This design was run with a modified .lib file in place of the original IHP SG13G2 PDK's. Gate delays, capacitances and power were changed (see the excerpt below), so these are not the results of the original IHP SG13G2. The PDK's .lef, .gds and wire RC files are unchanged.

File: src/rtl/alu_issue_pkg.sv
// Shared types for alu_issue: package params (XLEN, data_t, reg_idx_t, opcodes)
// and package alu (alu_t and the funct3 -> ALU operation mapping).
package params;
    localparam int XLEN = 32;
    typedef logic [XLEN-1:0] data_t;
    typedef logic [4:0] reg_idx_t;

    localparam logic [6:0] OPC_OP     = 7'b0110011;
    localparam logic [6:0] OPC_OP_IMM = 7'b0010011;
    localparam logic [6:0] OPC_LUI    = 7'b0110111;
endpackage

package alu;
    typedef enum logic [3:0] {
        ALU_ADD,
        ALU_SUB,
        ALU_SLL,
        ALU_SLT,
        ALU_SLTU,
        ALU_XOR,
        ALU_SRL,
        ALU_SRA,
        ALU_OR,
        ALU_AND
    } alu_t;

    // alt selects SUB on 000 and SRA on 101; ignored elsewhere.
    function automatic alu_t f3_to_op(input logic [2:0] f3, input logic alt);
        alu_t op;
        unique case (f3)
            3'b000:  op = alt ? ALU_SUB : ALU_ADD;
            3'b001:  op = ALU_SLL;
            3'b010:  op = ALU_SLT;
            3'b011:  op = ALU_SLTU;
            3'b100:  op = ALU_XOR;
            3'b101:  op = alt ? ALU_SRA : ALU_SRL;
            3'b110:  op = ALU_OR;
            default: op = ALU_AND;
        endcase
        return op;
    endfunction
endpackage

File: src/rtl/alu_issue_regfile.sv
// Architectural register file: two asynchronous read ports, one write port,
// asynchronous reset. x0 reads as zero and ignores writes.
module regfile
    import params::*;
#(
    parameter int NREGS = 32
) (
    input  logic     clk,
    input  logic     rst,
    input  logic     we,
    input  reg_idx_t wa,
    input  data_t    wd,
    input  reg_idx_t ra1,
    input  reg_idx_t ra2,
    output data_t    rd1,
    output data_t    rd2
);

    data_t regs [NREGS];

    always_ff @(posedge clk or posedge rst) begin
        if (rst) begin
            for (int i = 0; i < NREGS; i++) begin
                regs[i] <= '0;
            end
        end else if (we && wa != '0) begin
            regs[wa] <= wd;
        end
    end

    assign rd1 = (ra1 != '0) ? regs[ra1] : '0;
    assign rd2 = (ra2 != '0) ? regs[ra2] : '0;

endmodule

File: src/rtl/alu_issue.sv
// RV32I OP/OP-IMM/LUI decode and single-entry issue stage with a busy-bit scoreboard.
// Define ALU_ISSUE_BYPASS_EN to forward same-cycle writeback data into a waiting source.
module alu_issue
    import params::*;
    import alu::*;
#(
    parameter int NREGS = 32
) (
    input  logic        i_clk,
    input  logic        i_rst,
    input  logic        i_inst_valid,
    input  logic [31:0] i_inst,
    output logic        o_inst_ready,
    input  logic        i_wb_en,
    input  reg_idx_t    i_wb_rd,
    input  data_t       i_wb_data,
    output logic        o_valid,
    input  logic        i_ready,
    output alu_t        o_alu_op,
    output data_t       o_a,
    output data_t       o_b,
    output reg_idx_t    o_rd,
    output logic        o_illegal
);

    typedef enum logic {EMPTY, FULL} state_t;

    state_t     state, state_next;
    logic [6:0] opcode, funct7;
    logic [2:0] funct3;
    reg_idx_t   rd_idx, rs1_idx, rs2_idx;

    assign opcode  = i_inst[6:0];
    assign rd_idx  = i_inst[11:7];
    assign funct3  = i_inst[14:12];
    assign rs1_idx = i_inst[19:15];
    assign rs2_idx = i_inst[24:20];
    assign funct7  = i_inst[31:25];

    logic  legal, uses_rs1, uses_rs2, use_imm, is_lui;
    alu_t  dec_op;
    data_t imm;

    always_comb begin
        legal    = 1'b0;
        uses_rs1 = 1'b0;
        uses_rs2 = 1'b0;
        use_imm  = 1'b0;
        is_lui   = 1'b0;
        dec_op   = ALU_ADD;
        imm      = {{20{i_inst[31]}}, i_inst[31:20]};
        case (opcode)
            OPC_OP: begin
                uses_rs1 = 1'b1;
                uses_rs2 = 1'b1;
                legal    = (funct7 == 7'b0000000) ||
                           (funct7 == 7'b0100000 && (funct3 == 3'b000 || funct3 == 3'b101));
                dec_op   = f3_to_op(funct3, funct7[5]);
            end
            OPC_OP_IMM: begin
                uses_rs1 = 1'b1;
                use_imm  = 1'b1;
                if (funct3 == 3'b001 || funct3 == 3'b101) begin
                    // Shift amounts come from imm[4:0]; imm[11:5] is funct7.
                    legal  = (funct7 == 7'b0000000) || (funct7 == 7'b0100000);
                    imm    = {27'b0, i_inst[24:20]};
                    dec_op = f3_to_op(funct3, funct7[5] && funct3 == 3'b101);
                end else begin
                    legal  = 1'b1;
                    dec_op = f3_to_op(funct3, 1'b0);
                end
            end
            OPC_LUI: begin
                legal  = 1'b1;
                is_lui = 1'b1;
                imm    = {i_inst[31:12], 12'b0};
            end
            default: ;
        endcase
    end

    logic [NREGS-1:0] busy, set_mask, clr_mask;
    data_t            rf_a, rf_b, src1, src2;
    logic             busy1, busy2, hazard, accept, issue;

    regfile #(.NREGS(NREGS)) u_regfile (
        .clk (i_clk),
        .rst (i_rst),
        .we  (i_wb_en),
        .wa  (i_wb_rd),
        .wd  (i_wb_data),
        .ra1 (rs1_idx),
        .ra2 (rs2_idx),
        .rd1 (rf_a),
        .rd2 (rf_b)
    );

`ifdef ALU_ISSUE_BYPASS_EN
    logic hit1, hit2;
    assign hit1  = i_wb_en && (i_wb_rd == rs1_idx) && (rs1_idx != '0);
    assign hit2  = i_wb_en && (i_wb_rd == rs2_idx) && (rs2_idx != '0);
    assign busy1 = busy[rs1_idx] && !hit1;
    assign busy2 = busy[rs2_idx] && !hit2;
    assign src1  = hit1 ? i_wb_data : rf_a;
    assign src2  = hit2 ? i_wb_data : rf_b;
`else
    assign busy1 = busy[rs1_idx];
    assign busy2 = busy[rs2_idx];
    assign src1  = rf_a;
    assign src2  = rf_b;
`endif

    // Destination busy still blocks so at most one write per register is in flight.
    assign hazard = (uses_rs1 && busy1) || (uses_rs2 && busy2) || (legal && busy[rd_idx]);

    always_ff @(posedge i_clk or posedge i_rst) begin
        if (i_rst) begin
            state <= EMPTY;
        end else begin
            state <= state_next;
        end
    end

    always_comb begin
        state_next   = state;
        o_inst_ready = (state == EMPTY || i_ready) && !hazard;
        accept       = i_inst_valid && o_inst_ready;
        issue        = accept && legal;
        if (state == EMPTY) begin
            if (issue) state_next = FULL;
        end else begin
            if (i_ready && !issue) state_next = EMPTY;
        end
    end

    assign o_valid = (state == FULL);

    always_comb begin
        set_mask = '0;
        clr_mask = '0;
        if (issue && rd_idx != '0) set_mask[rd_idx] = 1'b1;
        if (i_wb_en)               clr_mask[i_wb_rd] = 1'b1;
    end

    // Set wins over clear so a same-cycle writeback cannot free a freshly issued rd.
    always_ff @(posedge i_clk or posedge i_rst) begin
        if (i_rst) begin
            busy      <= '0;
            o_alu_op  <= ALU_ADD;
            o_a       <= '0;
            o_b       <= '0;
            o_rd      <= '0;
            o_illegal <= 1'b0;
        end else begin
            busy      <= (busy & ~clr_mask) | set_mask;
            o_illegal <= accept && !legal;
            if (issue) begin
                o_alu_op <= dec_op;
                o_a      <= is_lui ? '0 : src1;
                o_b      <= (use_imm || is_lui) ? imm : src2;
                o_rd     <= rd_idx;
            end
        end
    end

endmodule

File: config.mk
export PLATFORM = ihp-sg13g2
export DESIGN_NAME = alu_issue
export DESIGN_NICKNAME = d
export VERILOG_FILES = /design/src/rtl/alu_issue_pkg.sv /design/src/rtl/alu_issue_regfile.sv /design/src/rtl/alu_issue.sv
export SDC_FILE = /design/constraint.sdc
export NUM_CORES = 2
export LEC_CHECK = 0
export BUFFER_PORTS_ARGS = -buffer_cell sg13g2_buf_2
export CAP_MARGIN = 20
export CORE_MARGIN = 17
export CORE_UTILIZATION = 45
export CTS_CLUSTER_SIZE = 5
export DETAILED_ROUTE_END_ITERATION = 6
export HOLD_SLACK_MARGIN = 0.05
export LIB_FILES = /design/modified/sg13g2_stdcell_typ_1p20V_25C.lib
export SYNTH_ARGS = -nofsm -noshare
export SYNTH_HDL_FRONTEND = slang
export SYNTH_SLANG_ARGS = --single-unit
File: constraint.sdc
create_clock -name i_clk -period 27 [get_ports i_clk]
set_input_delay 1.35 -clock i_clk [delete_from_list [all_inputs] [get_ports i_clk]]
set_output_delay 1.35 -clock i_clk [all_outputs]
set_load 0.01 [all_outputs]
File: ihp-sg13g2_excerpts/config.mk
# From ihp-sg13g2/config.mk (excerpt)
# A value set with ?= is a default, which the design's own settings replace.
export DONT_USE_CELLS += \
sg13g2_lgcp_1 \
sg13g2_sighold \
sg13g2_slgcp_1 \
sg13g2_dfrbp_2
export IO_PLACER_V ?= Metal2
export IO_PLACER_H ?= Metal3
export MIN_ROUTING_LAYER    ?= Metal2
export MAX_ROUTING_LAYER    ?= Metal5
File: ihp-sg13g2_excerpts/tech.lef
# From ihp-sg13g2/lef/sg13g2_tech.lef (excerpt)
LAYER Metal2
  TYPE ROUTING ;
  DIRECTION VERTICAL ;
  PITCH 0.48 ;
  WIDTH 0.20 ;
END Metal2
LAYER Metal3
  TYPE ROUTING ;
  DIRECTION HORIZONTAL ;
  PITCH 0.42 ;
  WIDTH 0.20 ;
END Metal3
LAYER Metal4
  TYPE ROUTING ;
  DIRECTION VERTICAL ;
  PITCH 0.48 ;
  WIDTH 0.20 ;
END Metal4
LAYER Metal5
  TYPE ROUTING ;
  DIRECTION HORIZONTAL ;
  PITCH 0.42 ;
  WIDTH 0.20 ;
END Metal5
# From ihp-sg13g2/lef/sg13g2_stdcell.lef (excerpt)
SITE CoreSite
  CLASS CORE ;
  SIZE 0.48 BY 3.78 ;
END CoreSite
File: ihp-sg13g2_excerpts/setRC.tcl
# From ihp-sg13g2/setRC.tcl (excerpt)
# kohm/um and pF/um, for estimates until the routed wires are extracted.
set_layer_rc -layer Metal2 -resistance 2.53519E-03 -capacitance 1.69121E-04
set_layer_rc -layer Metal3 -resistance 1.54329E-03 -capacitance 1.82832E-04
set_layer_rc -layer Metal4 -resistance 6.31424E-04 -capacitance 1.66454E-04
set_layer_rc -layer Metal5 -resistance 6.84051E-04 -capacitance 8.57431E-05
set_wire_rc -signal -resistance 2.07259E-03 -capacitance 1.73072E-04
set_wire_rc -clock -resistance 2.48603E-03 -capacitance 1.44812E-04
File: ihp-sg13g2_excerpts/modified/cells.lib
/* modified .lib (not the original values) */
/* An excerpt, not the whole library; the values are the modified ones that the flow read. It holds,
   for a selection of cell families, the type with the most total area after synthesis. It also
   covers part of the worst setup path after synthesis. Delay tables are given for some arcs of that
   path, cut to the rows and columns near its slews and loads. Of an arc's conditions, only those
   that set its delay on the path are kept. Further tables are examples, with their first few index
   points only. Other cells, attributes and tables are omitted. */
/* /design/modified/sg13g2_stdcell_typ_1p20V_25C.lib (modified) */
library (sg13g2_stdcell_typ_1p20V_25C) {
  delay_model : table_lookup;
  capacitive_load_unit (1,pf);
  leakage_power_unit : "1pW";
  time_unit : "1ns";
  voltage_unit : "1V";
  nom_voltage : 1.2;
  power_lut_template (POWER_7x7ds1) {
    variable_1 : input_transition_time;
    variable_2 : total_output_net_capacitance;
  }
  lu_table_template (TIMING_DELAY_7x7ds1) {
    variable_1 : input_net_transition;
    variable_2 : total_output_net_capacitance;
  }
  power_lut_template (passive_POWER_7x1ds1) {
    variable_1 : input_transition_time;
  }
  cell (sg13g2_a21oi_1) {
    area : 9.072;
    pin (Y) {
      direction : "output";
      function : "!((A1*A2)+B1)";
      timing () {
        related_pin : "B1";
        timing_sense : negative_unate;
        timing_type : combinational;
        when : "(A1 * !A2)";
        cell_fall (TIMING_DELAY_7x7ds1) {
          index_1 ("0.0186, 0.0966, 0.174, 0.3294");
          index_2 ("0.001, 0.0234");
          values ( \
            "0.0242646, 0.0810449", \
            "0.0480129, 0.13137", \
            "0.0606502, 0.168971", \
            "0.0769143, 0.225364" \
          );
        }
      }
    }
    pin (A1) {
      direction : "input";
      capacitance : 0.00412907;
      rise_capacitance : 0.00409071;
      fall_capacitance : 0.00416743;
    }
    pin (A2) {
      direction : "input";
      capacitance : 0.0041778;
      rise_capacitance : 0.00424127;
      fall_capacitance : 0.00411433;
    }
    pin (B1) {
      direction : "input";
      capacitance : 0.00394326;
      rise_capacitance : 0.00403986;
      fall_capacitance : 0.00384667;
    }
  }
  cell (sg13g2_a221oi_1) {
    area : 14.5152;
    cell_leakage_power : 69.4566;
    pin (Y) {
      direction : "output";
      function : "!((A1*A2)+(B1*B2)+C1)";
    }
    pin (A1) {
      direction : "input";
      capacitance : 0.00406417;
      rise_capacitance : 0.00402951;
      fall_capacitance : 0.00409883;
    }
    pin (A2) {
      direction : "input";
      capacitance : 0.00411338;
      rise_capacitance : 0.00417954;
      fall_capacitance : 0.00404724;
    }
    pin (B1) {
      direction : "input";
      capacitance : 0.00400661;
      rise_capacitance : 0.00399521;
      fall_capacitance : 0.004018;
    }
    pin (B2) {
      direction : "input";
      capacitance : 0.00413821;
      rise_capacitance : 0.00422679;
      fall_capacitance : 0.00404964;
    }
    pin (C1) {
      direction : "input";
      capacitance : 0.00391258;
      rise_capacitance : 0.00401872;
      fall_capacitance : 0.00380645;
    }
  }
  cell (sg13g2_and2_1) {
    area : 9.072;
    cell_leakage_power : 125.225;
    pin (X) {
      direction : "output";
      function : "(A*B)";
      timing () {
        related_pin : "B";
        timing_sense : positive_unate;
        timing_type : combinational;
        cell_rise (TIMING_DELAY_7x7ds1) {
          index_1 ("0.0186, 0.0966");
          index_2 ("0.001, 0.0234, 0.039");
          values ( \
            "0.119761, 0.236105, 0.309772", \
            "0.172012, 0.28969, 0.363451" \
          );
        }
      }
    }
    pin (A) {
      direction : "input";
      capacitance : 0.00233916;
      rise_capacitance : 0.00234082;
      fall_capacitance : 0.00233748;
    }
    pin (B) {
      direction : "input";
      capacitance : 0.00233323;
      rise_capacitance : 0.00238234;
      fall_capacitance : 0.00228412;
    }
  }
  cell (sg13g2_buf_1) {
    area : 7.2576;
    cell_leakage_power : 67.2934;
    pin (X) {
      direction : "output";
      function : "A";
      timing () {
        related_pin : "A";
        timing_sense : positive_unate;
        timing_type : combinational;
        cell_rise (TIMING_DELAY_7x7ds1) {
          index_1 ("0.0186, 0.0966, 0.174, 0.3294");
          index_2 ("0.0234, 0.039, 0.0648");
          values ( \
            "0.156828, 0.216092, 0.313914", \
            "0.20295, 0.26231, 0.359978", \
            "0.232259, 0.291506, 0.389339", \
            "0.275677, 0.334813, 0.432204" \
          );
        }
      }
      internal_power () {
        related_pin : "A";
        rise_power (POWER_7x7ds1) {
          index_1 ("0.0186, 0.0966");
          index_2 ("0.001, 0.0234");
          values ( \
            "0.00588585, 0.00630815", \
            "0.00560634, 0.00595248" \
          );
        }
      }
    }
    pin (A) {
      direction : "input";
      capacitance : 0.00255763;
      rise_capacitance : 0.00259078;
      fall_capacitance : 0.00252448;
    }
  }
  cell (sg13g2_dfrbpq_1) {
    area : 48.9888;
    cell_leakage_power : 326.73;
    pin (Q) {
      direction : "output";
      function : "IQ";
      timing () {
        related_pin : "CLK";
        timing_sense : non_unate;
        timing_type : rising_edge;
        cell_rise (TIMING_DELAY_7x7ds1) {
          index_1 ("0.0186, 0.0966");
          index_2 ("0.001, 0.0234, 0.039");
          values ( \
            "0.19539, 0.276945, 0.33109", \
            "0.242354, 0.324627, 0.378918" \
          );
        }
      }
    }
    pin (CLK) {
      direction : "input";
      capacitance : 0.00279738;
      rise_capacitance : 0.00299904;
      fall_capacitance : 0.0025621;
      internal_power () {
        rise_power (passive_POWER_7x1ds1) {
          index_1 ("0.0186, 0.0966, 0.174");
          values ( \
            "0.0119305, 0.0115133, 0.0115419" \
          );
        }
      }
    }
    pin (D) {
      direction : "input";
      capacitance : 0.00143382;
      rise_capacitance : 0.00142363;
      fall_capacitance : 0.00144402;
    }
    pin (RESET_B) {
      direction : "input";
      capacitance : 0.00513753;
      rise_capacitance : 0.00514756;
      fall_capacitance : 0.00512916;
    }
    ff (IQ,IQN) {
      clear : "RESET_B'";
      clocked_on : "CLK";
      next_state : "D";
    }
  }
  cell (sg13g2_inv_1) {
    area : 5.4432;
    cell_leakage_power : 30.2415;
    pin (Y) {
      direction : "output";
      function : "!(A)";
      timing () {
        related_pin : "A";
        timing_sense : negative_unate;
        timing_type : combinational;
        cell_rise (TIMING_DELAY_7x7ds1) {
          index_1 ("0.0186, 0.0966");
          index_2 ("0.001, 0.0234");
          values ( \
            "0.0205647, 0.0848969", \
            "0.0398334, 0.127379" \
          );
        }
      }
    }
    pin (A) {
      direction : "input";
      capacitance : 0.00332624;
      rise_capacitance : 0.00338627;
      fall_capacitance : 0.00326622;
    }
  }
  cell (sg13g2_mux2_1) {
    area : 18.144;
    cell_leakage_power : 115.779;
    pin (X) {
      direction : "output";
      function : "(!S*A0)+(S*A1)";
      internal_power () {
        related_pin : "S";
        rise_power (POWER_7x7ds1) {
          index_1 ("0.0186, 0.0966");
          index_2 ("0.001, 0.0234");
          values ( \
            "0.0107106, 0.0111597", \
            "0.0106028, 0.0110291" \
          );
        }
      }
    }
    pin (A0) {
      direction : "input";
      capacitance : 0.00297519;
      rise_capacitance : 0.00302062;
      fall_capacitance : 0.00292975;
    }
    pin (A1) {
      direction : "input";
      capacitance : 0.00308653;
      rise_capacitance : 0.00313178;
      fall_capacitance : 0.00304128;
    }
    pin (S) {
      direction : "input";
      capacitance : 0.00540383;
      rise_capacitance : 0.00545335;
      fall_capacitance : 0.00535431;
    }
  }
  cell (sg13g2_mux4_1) {
    area : 38.1024;
    pin (X) {
      direction : "output";
      function : "(A0*(!S0*!S1))+(A1*(S0*!S1))+(A2*(!S0*S1))+(A3*(S0*S1))";
      timing () {
        related_pin : "S0";
        timing_sense : negative_unate;
        timing_type : combinational;
        when : "(A2 * !A3 * S1)";
        cell_fall (TIMING_DELAY_7x7ds1) {
          index_1 ("0.174, 0.3294");
          index_2 ("0.001, 0.0234");
          values ( \
            "0.342784, 0.449328", \
            "0.391839, 0.498131" \
          );
        }
      }
    }
    pin (A0) {
      direction : "input";
      capacitance : 0.00297717;
      rise_capacitance : 0.00302369;
      fall_capacitance : 0.00293064;
    }
    pin (A1) {
      direction : "input";
      capacitance : 0.00295292;
      rise_capacitance : 0.00299659;
      fall_capacitance : 0.00290927;
    }
    pin (A2) {
      direction : "input";
      capacitance : 0.00297572;
      rise_capacitance : 0.0030204;
      fall_capacitance : 0.00293105;
    }
    pin (A3) {
      direction : "input";
      capacitance : 0.00304181;
      rise_capacitance : 0.00308523;
      fall_capacitance : 0.00299838;
    }
    pin (S0) {
      direction : "input";
      capacitance : 0.00882619;
      rise_capacitance : 0.0105188;
      fall_capacitance : 0.00713358;
    }
    pin (S1) {
      direction : "input";
      capacitance : 0.00536931;
      rise_capacitance : 0.00542843;
      fall_capacitance : 0.0053102;
    }
  }
  cell (sg13g2_nand2_1) {
    area : 7.2576;
    cell_leakage_power : 44.6851;
    pin (Y) {
      direction : "output";
      function : "!(A*B)";
    }
    pin (A) {
      direction : "input";
      capacitance : 0.00360741;
      rise_capacitance : 0.00365955;
      fall_capacitance : 0.00355528;
    }
    pin (B) {
      direction : "input";
      capacitance : 0.00372265;
      rise_capacitance : 0.00387004;
      fall_capacitance : 0.00357525;
    }
  }
  cell (sg13g2_nand2b_1) {
    area : 9.072;
    pin (Y) {
      direction : "output";
      function : "!(!A_N*B)";
      timing () {
        related_pin : "A_N";
        timing_sense : positive_unate;
        timing_type : combinational;
        cell_rise (TIMING_DELAY_7x7ds1) {
          index_1 ("0.0966, 0.174, 0.3294");
          index_2 ("0.001, 0.0234");
          values ( \
            "0.14525, 0.257524", \
            "0.181007, 0.294309", \
            "0.231392, 0.348502" \
          );
        }
      }
    }
    pin (A_N) {
      direction : "input";
      capacitance : 0.00280272;
      rise_capacitance : 0.00284012;
      fall_capacitance : 0.00276533;
    }
    pin (B) {
      direction : "input";
      capacitance : 0.00378171;
      rise_capacitance : 0.00392964;
      fall_capacitance : 0.0036338;
    }
  }
  cell (sg13g2_nor2_1) {
    area : 7.2576;
    cell_leakage_power : 42.291;
    pin (Y) {
      direction : "output";
      function : "!(A+B)";
      timing () {
        related_pin : "A";
        timing_sense : negative_unate;
        timing_type : combinational;
        cell_rise (TIMING_DELAY_7x7ds1) {
          index_1 ("0.0186, 0.0966, 0.174");
          index_2 ("0.001, 0.0234");
          values ( \
            "0.0620829, 0.255917", \
            "0.0971037, 0.301979", \
            "0.116133, 0.34217" \
          );
        }
      }
    }
    pin (A) {
      direction : "input";
      capacitance : 0.00285824;
      rise_capacitance : 0.00283145;
      fall_capacitance : 0.00288503;
    }
    pin (B) {
      direction : "input";
      capacitance : 0.00274392;
      rise_capacitance : 0.0028132;
      fall_capacitance : 0.00267462;
    }
  }
  cell (sg13g2_o21ai_1) {
    area : 9.072;
    cell_leakage_power : 100.046;
    pin (Y) {
      direction : "output";
      function : "!((A1+A2)*B1)";
      timing () {
        related_pin : "A1";
        timing_sense : negative_unate;
        timing_type : combinational;
        cell_rise (TIMING_DELAY_7x7ds1) {
          index_1 ("0.0186, 0.0966");
          index_2 ("0.001, 0.0234, 0.039");
          values ( \
            "0.0868939, 0.290715, 0.430279", \
            "0.123953, 0.332842, 0.472774" \
          );
        }
      }
    }
    pin (A1) {
      direction : "input";
      capacitance : 0.00421444;
      rise_capacitance : 0.00433023;
      fall_capacitance : 0.00409865;
    }
    pin (A2) {
      direction : "input";
      capacitance : 0.00417575;
      rise_capacitance : 0.00440942;
      fall_capacitance : 0.00394207;
    }
    pin (B1) {
      direction : "input";
      capacitance : 0.00401204;
      rise_capacitance : 0.00412453;
      fall_capacitance : 0.00389955;
    }
  }
  cell (sg13g2_or4_1) {
    area : 14.5152;
    cell_leakage_power : 104.252;
    pin (X) {
      direction : "output";
      function : "(A+B+C+D)";
      timing () {
        related_pin : "A";
        timing_sense : positive_unate;
        timing_type : combinational;
        cell_rise (TIMING_DELAY_7x7ds1) {
          index_1 ("0.0186, 0.0966, 0.174");
          index_2 ("0.001, 0.0234");
          values ( \
            "0.072954, 0.148166", \
            "0.11948, 0.194527", \
            "0.151631, 0.228012" \
          );
        }
      }
    }
    pin (A) {
      direction : "input";
      capacitance : 0.00282076;
      rise_capacitance : 0.00283511;
      fall_capacitance : 0.0028064;
    }
    pin (B) {
      direction : "input";
      capacitance : 0.00272189;
      rise_capacitance : 0.00276015;
      fall_capacitance : 0.00268365;
    }
    pin (C) {
      direction : "input";
      capacitance : 0.00268619;
      rise_capacitance : 0.00274175;
      fall_capacitance : 0.00263063;
    }
    pin (D) {
      direction : "input";
      capacitance : 0.0025967;
      rise_capacitance : 0.00271036;
      fall_capacitance : 0.00248303;
    }
  }
  cell (sg13g2_xor2_1) {
    area : 14.5152;
    cell_leakage_power : 88.7122;
    pin (X) {
      direction : "output";
      function : "(A^B)";
      timing () {
        related_pin : "A";
        timing_sense : non_unate;
        timing_type : combinational;
        cell_rise (TIMING_DELAY_7x7ds1) {
          index_1 ("0.0186, 0.0966");
          index_2 ("0.001, 0.0234, 0.039");
          values ( \
            "0.0599007, 0.19448, 0.286654", \
            "0.0890864, 0.228242, 0.320716" \
          );
        }
      }
    }
    pin (A) {
      direction : "input";
      capacitance : 0.00723904;
      rise_capacitance : 0.0073252;
      fall_capacitance : 0.00715287;
    }
    pin (B) {
      direction : "input";
      capacitance : 0.00647087;
      rise_capacitance : 0.00657313;
      fall_capacitance : 0.00636861;
    }
  }
}
(results with the modified .lib)
After elaboration in Yosys (flattened, before gate mapping)
Cells that the tools add are included.

Magnitude comparators: 10. Mux-type cells: 45. Add/subtract/negate cells: 0. Shift-type cells: 0. Bitwise gates (word level): 7. Div/mod/pow operators: 0. Multipliers: 0. Eq/ne operators: 10. Reduce and logical (&&, ||, !) cells: 33.

Operators with widths (number): 1024-bit bitwise mux (1); 32-bit two-way mux (12); 32-bit binary-select mux with 5-bit select (2); 32-bit demux with 5-bit select (1); 4-bit one-hot mux with 7 select lines (3); 32-bit one-hot mux with 2 select lines (1); 32-bit bitwise AND (1); 32-bit NOT (1); 32-bit OR (1); 5-bit by 6-bit less-than comparator with 1-bit output (second input constant) (4); 7-bit by 6-bit == test with 1-bit output (second input constant) (3); 5-bit nonzero test (4); 6-bit >= comparator (second input constant) (3); 5-bit NOT with 6-bit output (3); 1-bit two-way mux (17); 1-bit binary-select mux with 5-bit select (3); 1-bit logical AND (15); 1-bit demux with 5-bit select (2); 5-bit by 1-bit >= comparator with 1-bit output (second input constant) (2); 3-bit == test (second input constant) (3); 1-bit logical OR (8); 4-bit one-hot mux with 2 select lines (1); 7-bit by 5-bit == test with 1-bit output (second input constant) (1); 7-bit logical NOT (1); 9 further kinds (12).

Input bits: 74. Output and inout bits: 76. Word-level logic and storage cells: 144. Latch bits: 0. Memories kept: 0. Memory bits (writable): 0. Memory bits (read-only): 0. Register bits after elaboration: 1131.

Logic depth before layout (Yosys ltp)
Word-level depth: 15. Mapped depth: 12. Gate-level depth less buffers: 7.

Modules after synthesis
From an unflattened synthesis, not the netlist that was laid out.

Cells, all modules: 4185. Area total of the unflattened synthesis: 111723.0 µm².

By module, submodules not included: regfile (cells an instance 3596, sequential area each 48596.9 µm², times used 1, area each 100597.3 µm²); alu_issue (cells an instance 589, sequential area each 5241.8 µm², times used 1, area each 11125.7 µm²).

Worst setup path after synthesis
Ideal clock, no wire load.

Path type: input -> output. Start: in i_inst[7]. End: out o_inst_ready. Arrival: 3.014 ns. Cell stages on the path: 8. Required time: 25.650 ns. Buffers on the path: 2. Setup slack: 22.636 ns. Cell sequence: buf_1 > buf_1 > mux4_1 > a221oi_1 > a21oi_1 > nor2_1 > nand2b_1 > and2_1.

Word-level cells in the longest chain between the ends: 6.

Ends and longest elaborated chain: from (decl) (RTL line alu_issue.sv:12) `input logic [31:0] i_inst,`; 1-bit binary-select mux with 5-bit select (RTL line alu_issue.sv:114) `assign hazard = (uses_rs1 && busy1) || (uses_rs2 && busy2) || (legal && busy[rd_idx]);`; 1-bit two-way mux (implied by the code) (RTL line alu_issue.sv:114); 1-bit logical AND (RTL line alu_issue.sv:114); 1-bit logical OR (RTL line alu_issue.sv:114); 1-bit logical NOT (RTL line alu_issue.sv:126) `o_inst_ready = (state == EMPTY || i_ready) && !hazard;`; 1-bit logical AND (RTL line alu_issue.sv:126); to (decl) (RTL line alu_issue.sv:13) `output logic o_inst_ready,`.

No other way between the ends. The select of a mux whose other input is x is not followed.

Final worst setup path
Start: in i_inst[20]. End: reg o_b[11].

Word-level cells in the longest chain between the ends: 9. Elaborated cells between the ends (all ways): 16. Those cells by class: mux (7); bitwise (1); reduce/logical (8).

Ends and longest elaborated chain: 1-bit binary-select mux with 5-bit select (RTL line alu_issue.sv:108) `assign busy2 = busy[rs2_idx];`; 1-bit two-way mux (implied by the code) (RTL line alu_issue.sv:108); 1-bit logical AND (RTL line alu_issue.sv:114); 1-bit logical OR (2 in series) (RTL line alu_issue.sv:114); 1-bit logical NOT (RTL line alu_issue.sv:126); 1-bit logical AND (RTL line alu_issue.sv:126); 1-bit logical AND (RTL line alu_issue.sv:127) `accept = i_inst_valid && o_inst_ready;`; 1-bit logical AND (RTL line alu_issue.sv:128) `issue = accept && legal;`; to (signal assigned) (RTL line alu_issue.sv:160) `o_b <= (use_imm || is_lui) ? imm : src2;`; to (decl) (RTL line alu_issue.sv:21) `output data_t o_b,`.

Several ways; a longest one is shown, not always the timed one. The select of a mux whose other input is x is not followed. A chain may end at the register's enable or synchronous reset.

Cells and area after synthesis, for the excerpt's cell types
Instances and area: dfrbpq_1 (number 1099, total area 53838.7 µm²); mux2_1 (number 1300, total area 23587.2 µm²); mux4_1 (number 435, total area 16574.5 µm²); buf_1 (number 400, total area 2903.0 µm²); a221oi_1 (number 130, total area 1887.0 µm²); nand2_1 (number 172, total area 1248.3 µm²); o21ai_1 (number 124, total area 1124.9 µm²); nor2_1 (number 99, total area 718.5 µm²); nand2b_1 (number 67, total area 607.8 µm²); a21oi_1 (number 52, total area 471.7 µm²); inv_1 (number 43, total area 234.1 µm²); and2_1 (number 18, total area 163.3 µm²); or4_1 (number 1, total area 14.5 µm²); xor2_1 (number 1, total area 14.5 µm²); types not in the excerpt (16) (number 336, total area 3443.6 µm²); total (number 4277, total area 106831.7 µm²).

Worst setup path after synthesis, arc by arc
Ideal clock, no wire load.

Path type: input -> output. Input arrival: 1.3500 ns.

Arc by arc: buf_1 (timing arc A to X, transitions rise to rise, slew at the input 0.0000 ns, fanout 4, load 0.0342 pF, cell delay 0.1866 ns); buf_1 (timing arc A to X, transitions rise to rise, slew at the input 0.1998 ns, fanout 10, load 0.0556 pF, cell delay 0.3616 ns); mux4_1 (timing arc S0 to X, transitions rise to fall, slew at the input 0.3185 ns, fanout 1, load 0.0040 pF, cell delay 0.4027 ns); a221oi_1 (timing arc B1 to Y, transitions fall to rise, slew at the input 0.0623 ns, fanout 1, load 0.0040 pF, cell delay 0.1503 ns); a21oi_1 (timing arc B1 to Y, transitions rise to fall, slew at the input 0.1336 ns, fanout 1, load 0.0029 pF, cell delay 0.0621 ns); nor2_1 (timing arc A to Y, transitions fall to rise, slew at the input 0.0704 ns, fanout 2, load 0.0068 pF, cell delay 0.1371 ns); nand2b_1 (timing arc A_N to Y, transitions rise to rise, slew at the input 0.1215 ns, fanout 1, load 0.0024 pF, cell delay 0.1637 ns); and2_1 (timing arc B to X, transitions rise to rise, slew at the input 0.0682 ns, fanout 1, load 0.0100 pF, cell delay 0.2000 ns).

Arrival: 3.0142 ns. Required time: 25.6500 ns. Setup slack: 22.6358 ns.

(results with the modified .lib)
==> key figures <==
Synthesis
  • Most common cell in the netlist: mux2_1
  • Synth area leaders: dfrbpq_1, mux2_1, mux4_1, buf_1, a221oi_1
  • Top cell type's share of synthesized area: 0.504
  • Syn Nets: roughly 4,400
  • Post-synth top area cell: dfrbpq_1
  • Sequential area share after synthesis: 0.504
  • Syn Area/Cell: 25.0 µm²
  • Post-synth design cell area: 107,000 µm²
  • Main synth FF type: dfrbpq_1
  • Flop and latch count out of synthesis: 1,099
  • Synth cell types: 30
  • Ys Warns: 1
  • Synth top cells by count: mux2_1, dfrbpq_1, mux4_1
  • Synthesized instance count: roughly 4,300

Die
  • Die H: 521 µm
  • Initial core utilization: 0.454
  • Die area: 272,000 µm²
  • Core footprint: 235,000 µm²
  • Io pins: 150
  • # Taps: 0
  • FP Rows: 128
  • Die W: 521 µm

Layout
  • Share of layout cells above drive strength 1: 0.0859
  • Final core occ: 0.518
  • Area Growth Syn to Fin: 14.1%
  • # diodes: 0
  • Final #Nets: 5,019

Worst setup path
  • Worst reg2reg startpoint: busy[26]
  • Critical Path Source: i_inst[20]
  • Setup crit start kind: input port
  • Crit. End Element: flip-flop
  • Critical Path End: o_b[11]
  • Reg2Reg Setup Slack: 22.74 ns
  • WP data required: ~27 ns
  • CP Max Fanout: 8
  • Worst path arrival time: roughly 7 ns
  • Worst R2R Path Depth: 11
  • Worst Setup Path Type: in2reg
  • Reg-to-reg endpoint: o_b[11]

GRT
  • GR Util Metal2: 0.280
  • Vias in the first global route: 41,700
  • GRT Overall Usage: 0.122
  • First-pass GRT wire length: 375,000 µm
  • Final global-route overflow total: 0
  • Initial antenna violation count: 0
  • Largest net degree at the start of global routing: 17
  • Metal4 Usage GRT: 0.00309
  • Metal3 Usage GRT: 0.212
  • Grt peak-use layer: Metal2

Clocking
  • H-tree levels: 5
  • Post_cts resized: 0
  • CTS tree: done
  • Clk sinks: about 1,100
  • CTS Buf Count: 269
  • Hold_buf cts: 0
  • CTS root buf: buf_16
  • Reg clk slew, reported paths: 0.03 ns
  • Worst skew pair latency: about 0.66 ns
  • CTS max path bufs: 4
  • Post-CTS Setup Inserts: 0

STA
  • Minimum clock period: ~6.4 ns
  • Slew Viols, Final: 0
  • Final Skew: between 0.02 and 0.025 ns
  • Tcrit/Tclk final: 0.237
  • RSZ-0062 raised after global routing: false
  • Fmax: ~160 MHz
  • Final setup viols: 0
  • Final hold viol count: 0
  • TNS Setup: 0 ns
  • Number of max-fanout violations in the final report: 1
  • Slew @ Worst Pin: 2.19 ns
  • Max-slew headroom: 0.127

Place
  • Gpl congestion: 0.478
  • Final HPWL DP: 195,000 µm
  • Port bufs: between 100 and 150

Routing
  • Antenna-violating nets left: 0
  • Routed wire length: between 200,000 and 300,000 µm
  • WL per Instance: 53.4 µm
  • Number of vias per cell: around 8.1
  • DRT iter0 DRCs: 2,642
  • Vias: 40,000
  • Remaining DRCs: 0
  • Detailed Routing Iterations Pass 1: 5

Power and ir drop
  • Pleak: 6.13 µW
  • Pwr dens: 47.1 nW/µm²
  • Max IR drop VDD: 0.938 mV

Run status
  • Failing checks: fanout limit
  • Outcome: finished, violations left

Flow run
  • MaxCap Viol Count: 0

Hold path
  • Worst Hold Class: reg2reg
layer usage:
layer   wire length [µm]  part of all wire  vias to the layer above
Metal5               409            0.0015                        -
Metal4              8530             0.032                       33
Metal1                 -                 -                    18800
Metal2            129000              0.49                    20000
Metal3            126000              0.48                     1111
final cells by class:
type	count	area (µm²)
clock buffers	274	12400
fillers	11900	114000
inverters	43	234
multi-input cells	2606	48500
flip-flops and latches	1099	53800
repair buffers	926	6990
cells by family (layout without fill, tap and decap cells):
| kind of cell | count (synthesis) | count (layout) | synth area share |
|---|---|---|---|
| simple gates | 510 | 510 | 0.0397 |
| buf+inv | 572 | 1243 | 0.0422 |
| mux | 1735 | 1735 | 0.376 |
| flops | 1099 | 1099 | 0.504 |
| xor+xnor | 1 | 1 | 0.000136 |
| compound gates | 360 | 360 | 0.0381 |
how the worst min path moves through the flow:
stage	startpoint	end	slack, ns	depth (start not counted)
3_3_place_gp	o_rd[4]	o_rd[4]	0.40	1
3_5_place_dp	busy[0]	busy[0]	0.40	2
2_1_floorplan	busy[0]	busy[0]	0.33	2
5_1_grt	o_a[30]	o_a[30]	0.42	1
4_1_cts	busy[0]	busy[0]	0.41	2
6_report	o_a[30]	o_a[30]	0.41	1
critical path: stages:
cell	delay (ns)
buf_2	0.13
buf_1	0.32
buf_1	0.53
buf_1	0.45
buf_1	0.43
buf_1	0.42
buf_1	0.40
buf_1	0.53
buf_1	0.50
buf_1	0.47
mux4_1	0.42
nand2b_1	0.17
o21ai_1	0.11
a22oi_1	0.14
nand2_1	0.17
o21ai_1	0.13
mux2_1	0.20
placed cells by master (no fill, tap or decap), types with 4 or more instances in the layout:
cell      Yosys  layout
nor2b_1      14      14
o21ai_1     124     124
a21oi_1      52      52
nand2_1     172     172
buf_2       104     150
buf_1       400     777
nand2b_1     67      67
and3_1        4       4
buf_16        0     273
dfrbpq_1   1099    1099
mux4_1      435     435
nor2_1       99      99
inv_1        43      43
a22oi_1      52      52
a221oi_1    130     130
nand3_1      30      30
mux2_1     1300    1300
nand4_1      21      21
nor3_1       73      73
and2_1       18      18
state kept, by name, indices dropped and copies added, names as in the netlist:
register,cells
u_regfile.regs,992
busy,32
o_a,32
o_b,32
o_rd,5
o_alu_op,4
o_illegal,1
o_valid,1
where the power goes:
part | switching, µW | internal (µW)
clock network | 648 | 1500
logic | 230 | 406
registers | 159 | 2790
metrics by stage:
| stage | std cells | power, µW | area, µm² | hold WS [ns] | setup slack (ns) |
|---|---|---|---|---|---|
| after floorplan | 4277 | 3610 | 107000 | 0.332 | 6.08 |
| after detailed placement | 4674 | 3600 | 110000 | 0.403 | 20.06 |
| after CTS | 4948 | 5730 | 122000 | 0.414 | 20.79 |
| after global placement | 4674 | 3590 | 110000 | 0.403 | 20.14 |
| final | 4948 | 5750 | 122000 | 0.411 | 20.61 |
| after global routing | 4948 | 5870 | 122000 | 0.423 | 20.43 |
Note: power is estimated with default switching activity, not from simulation.
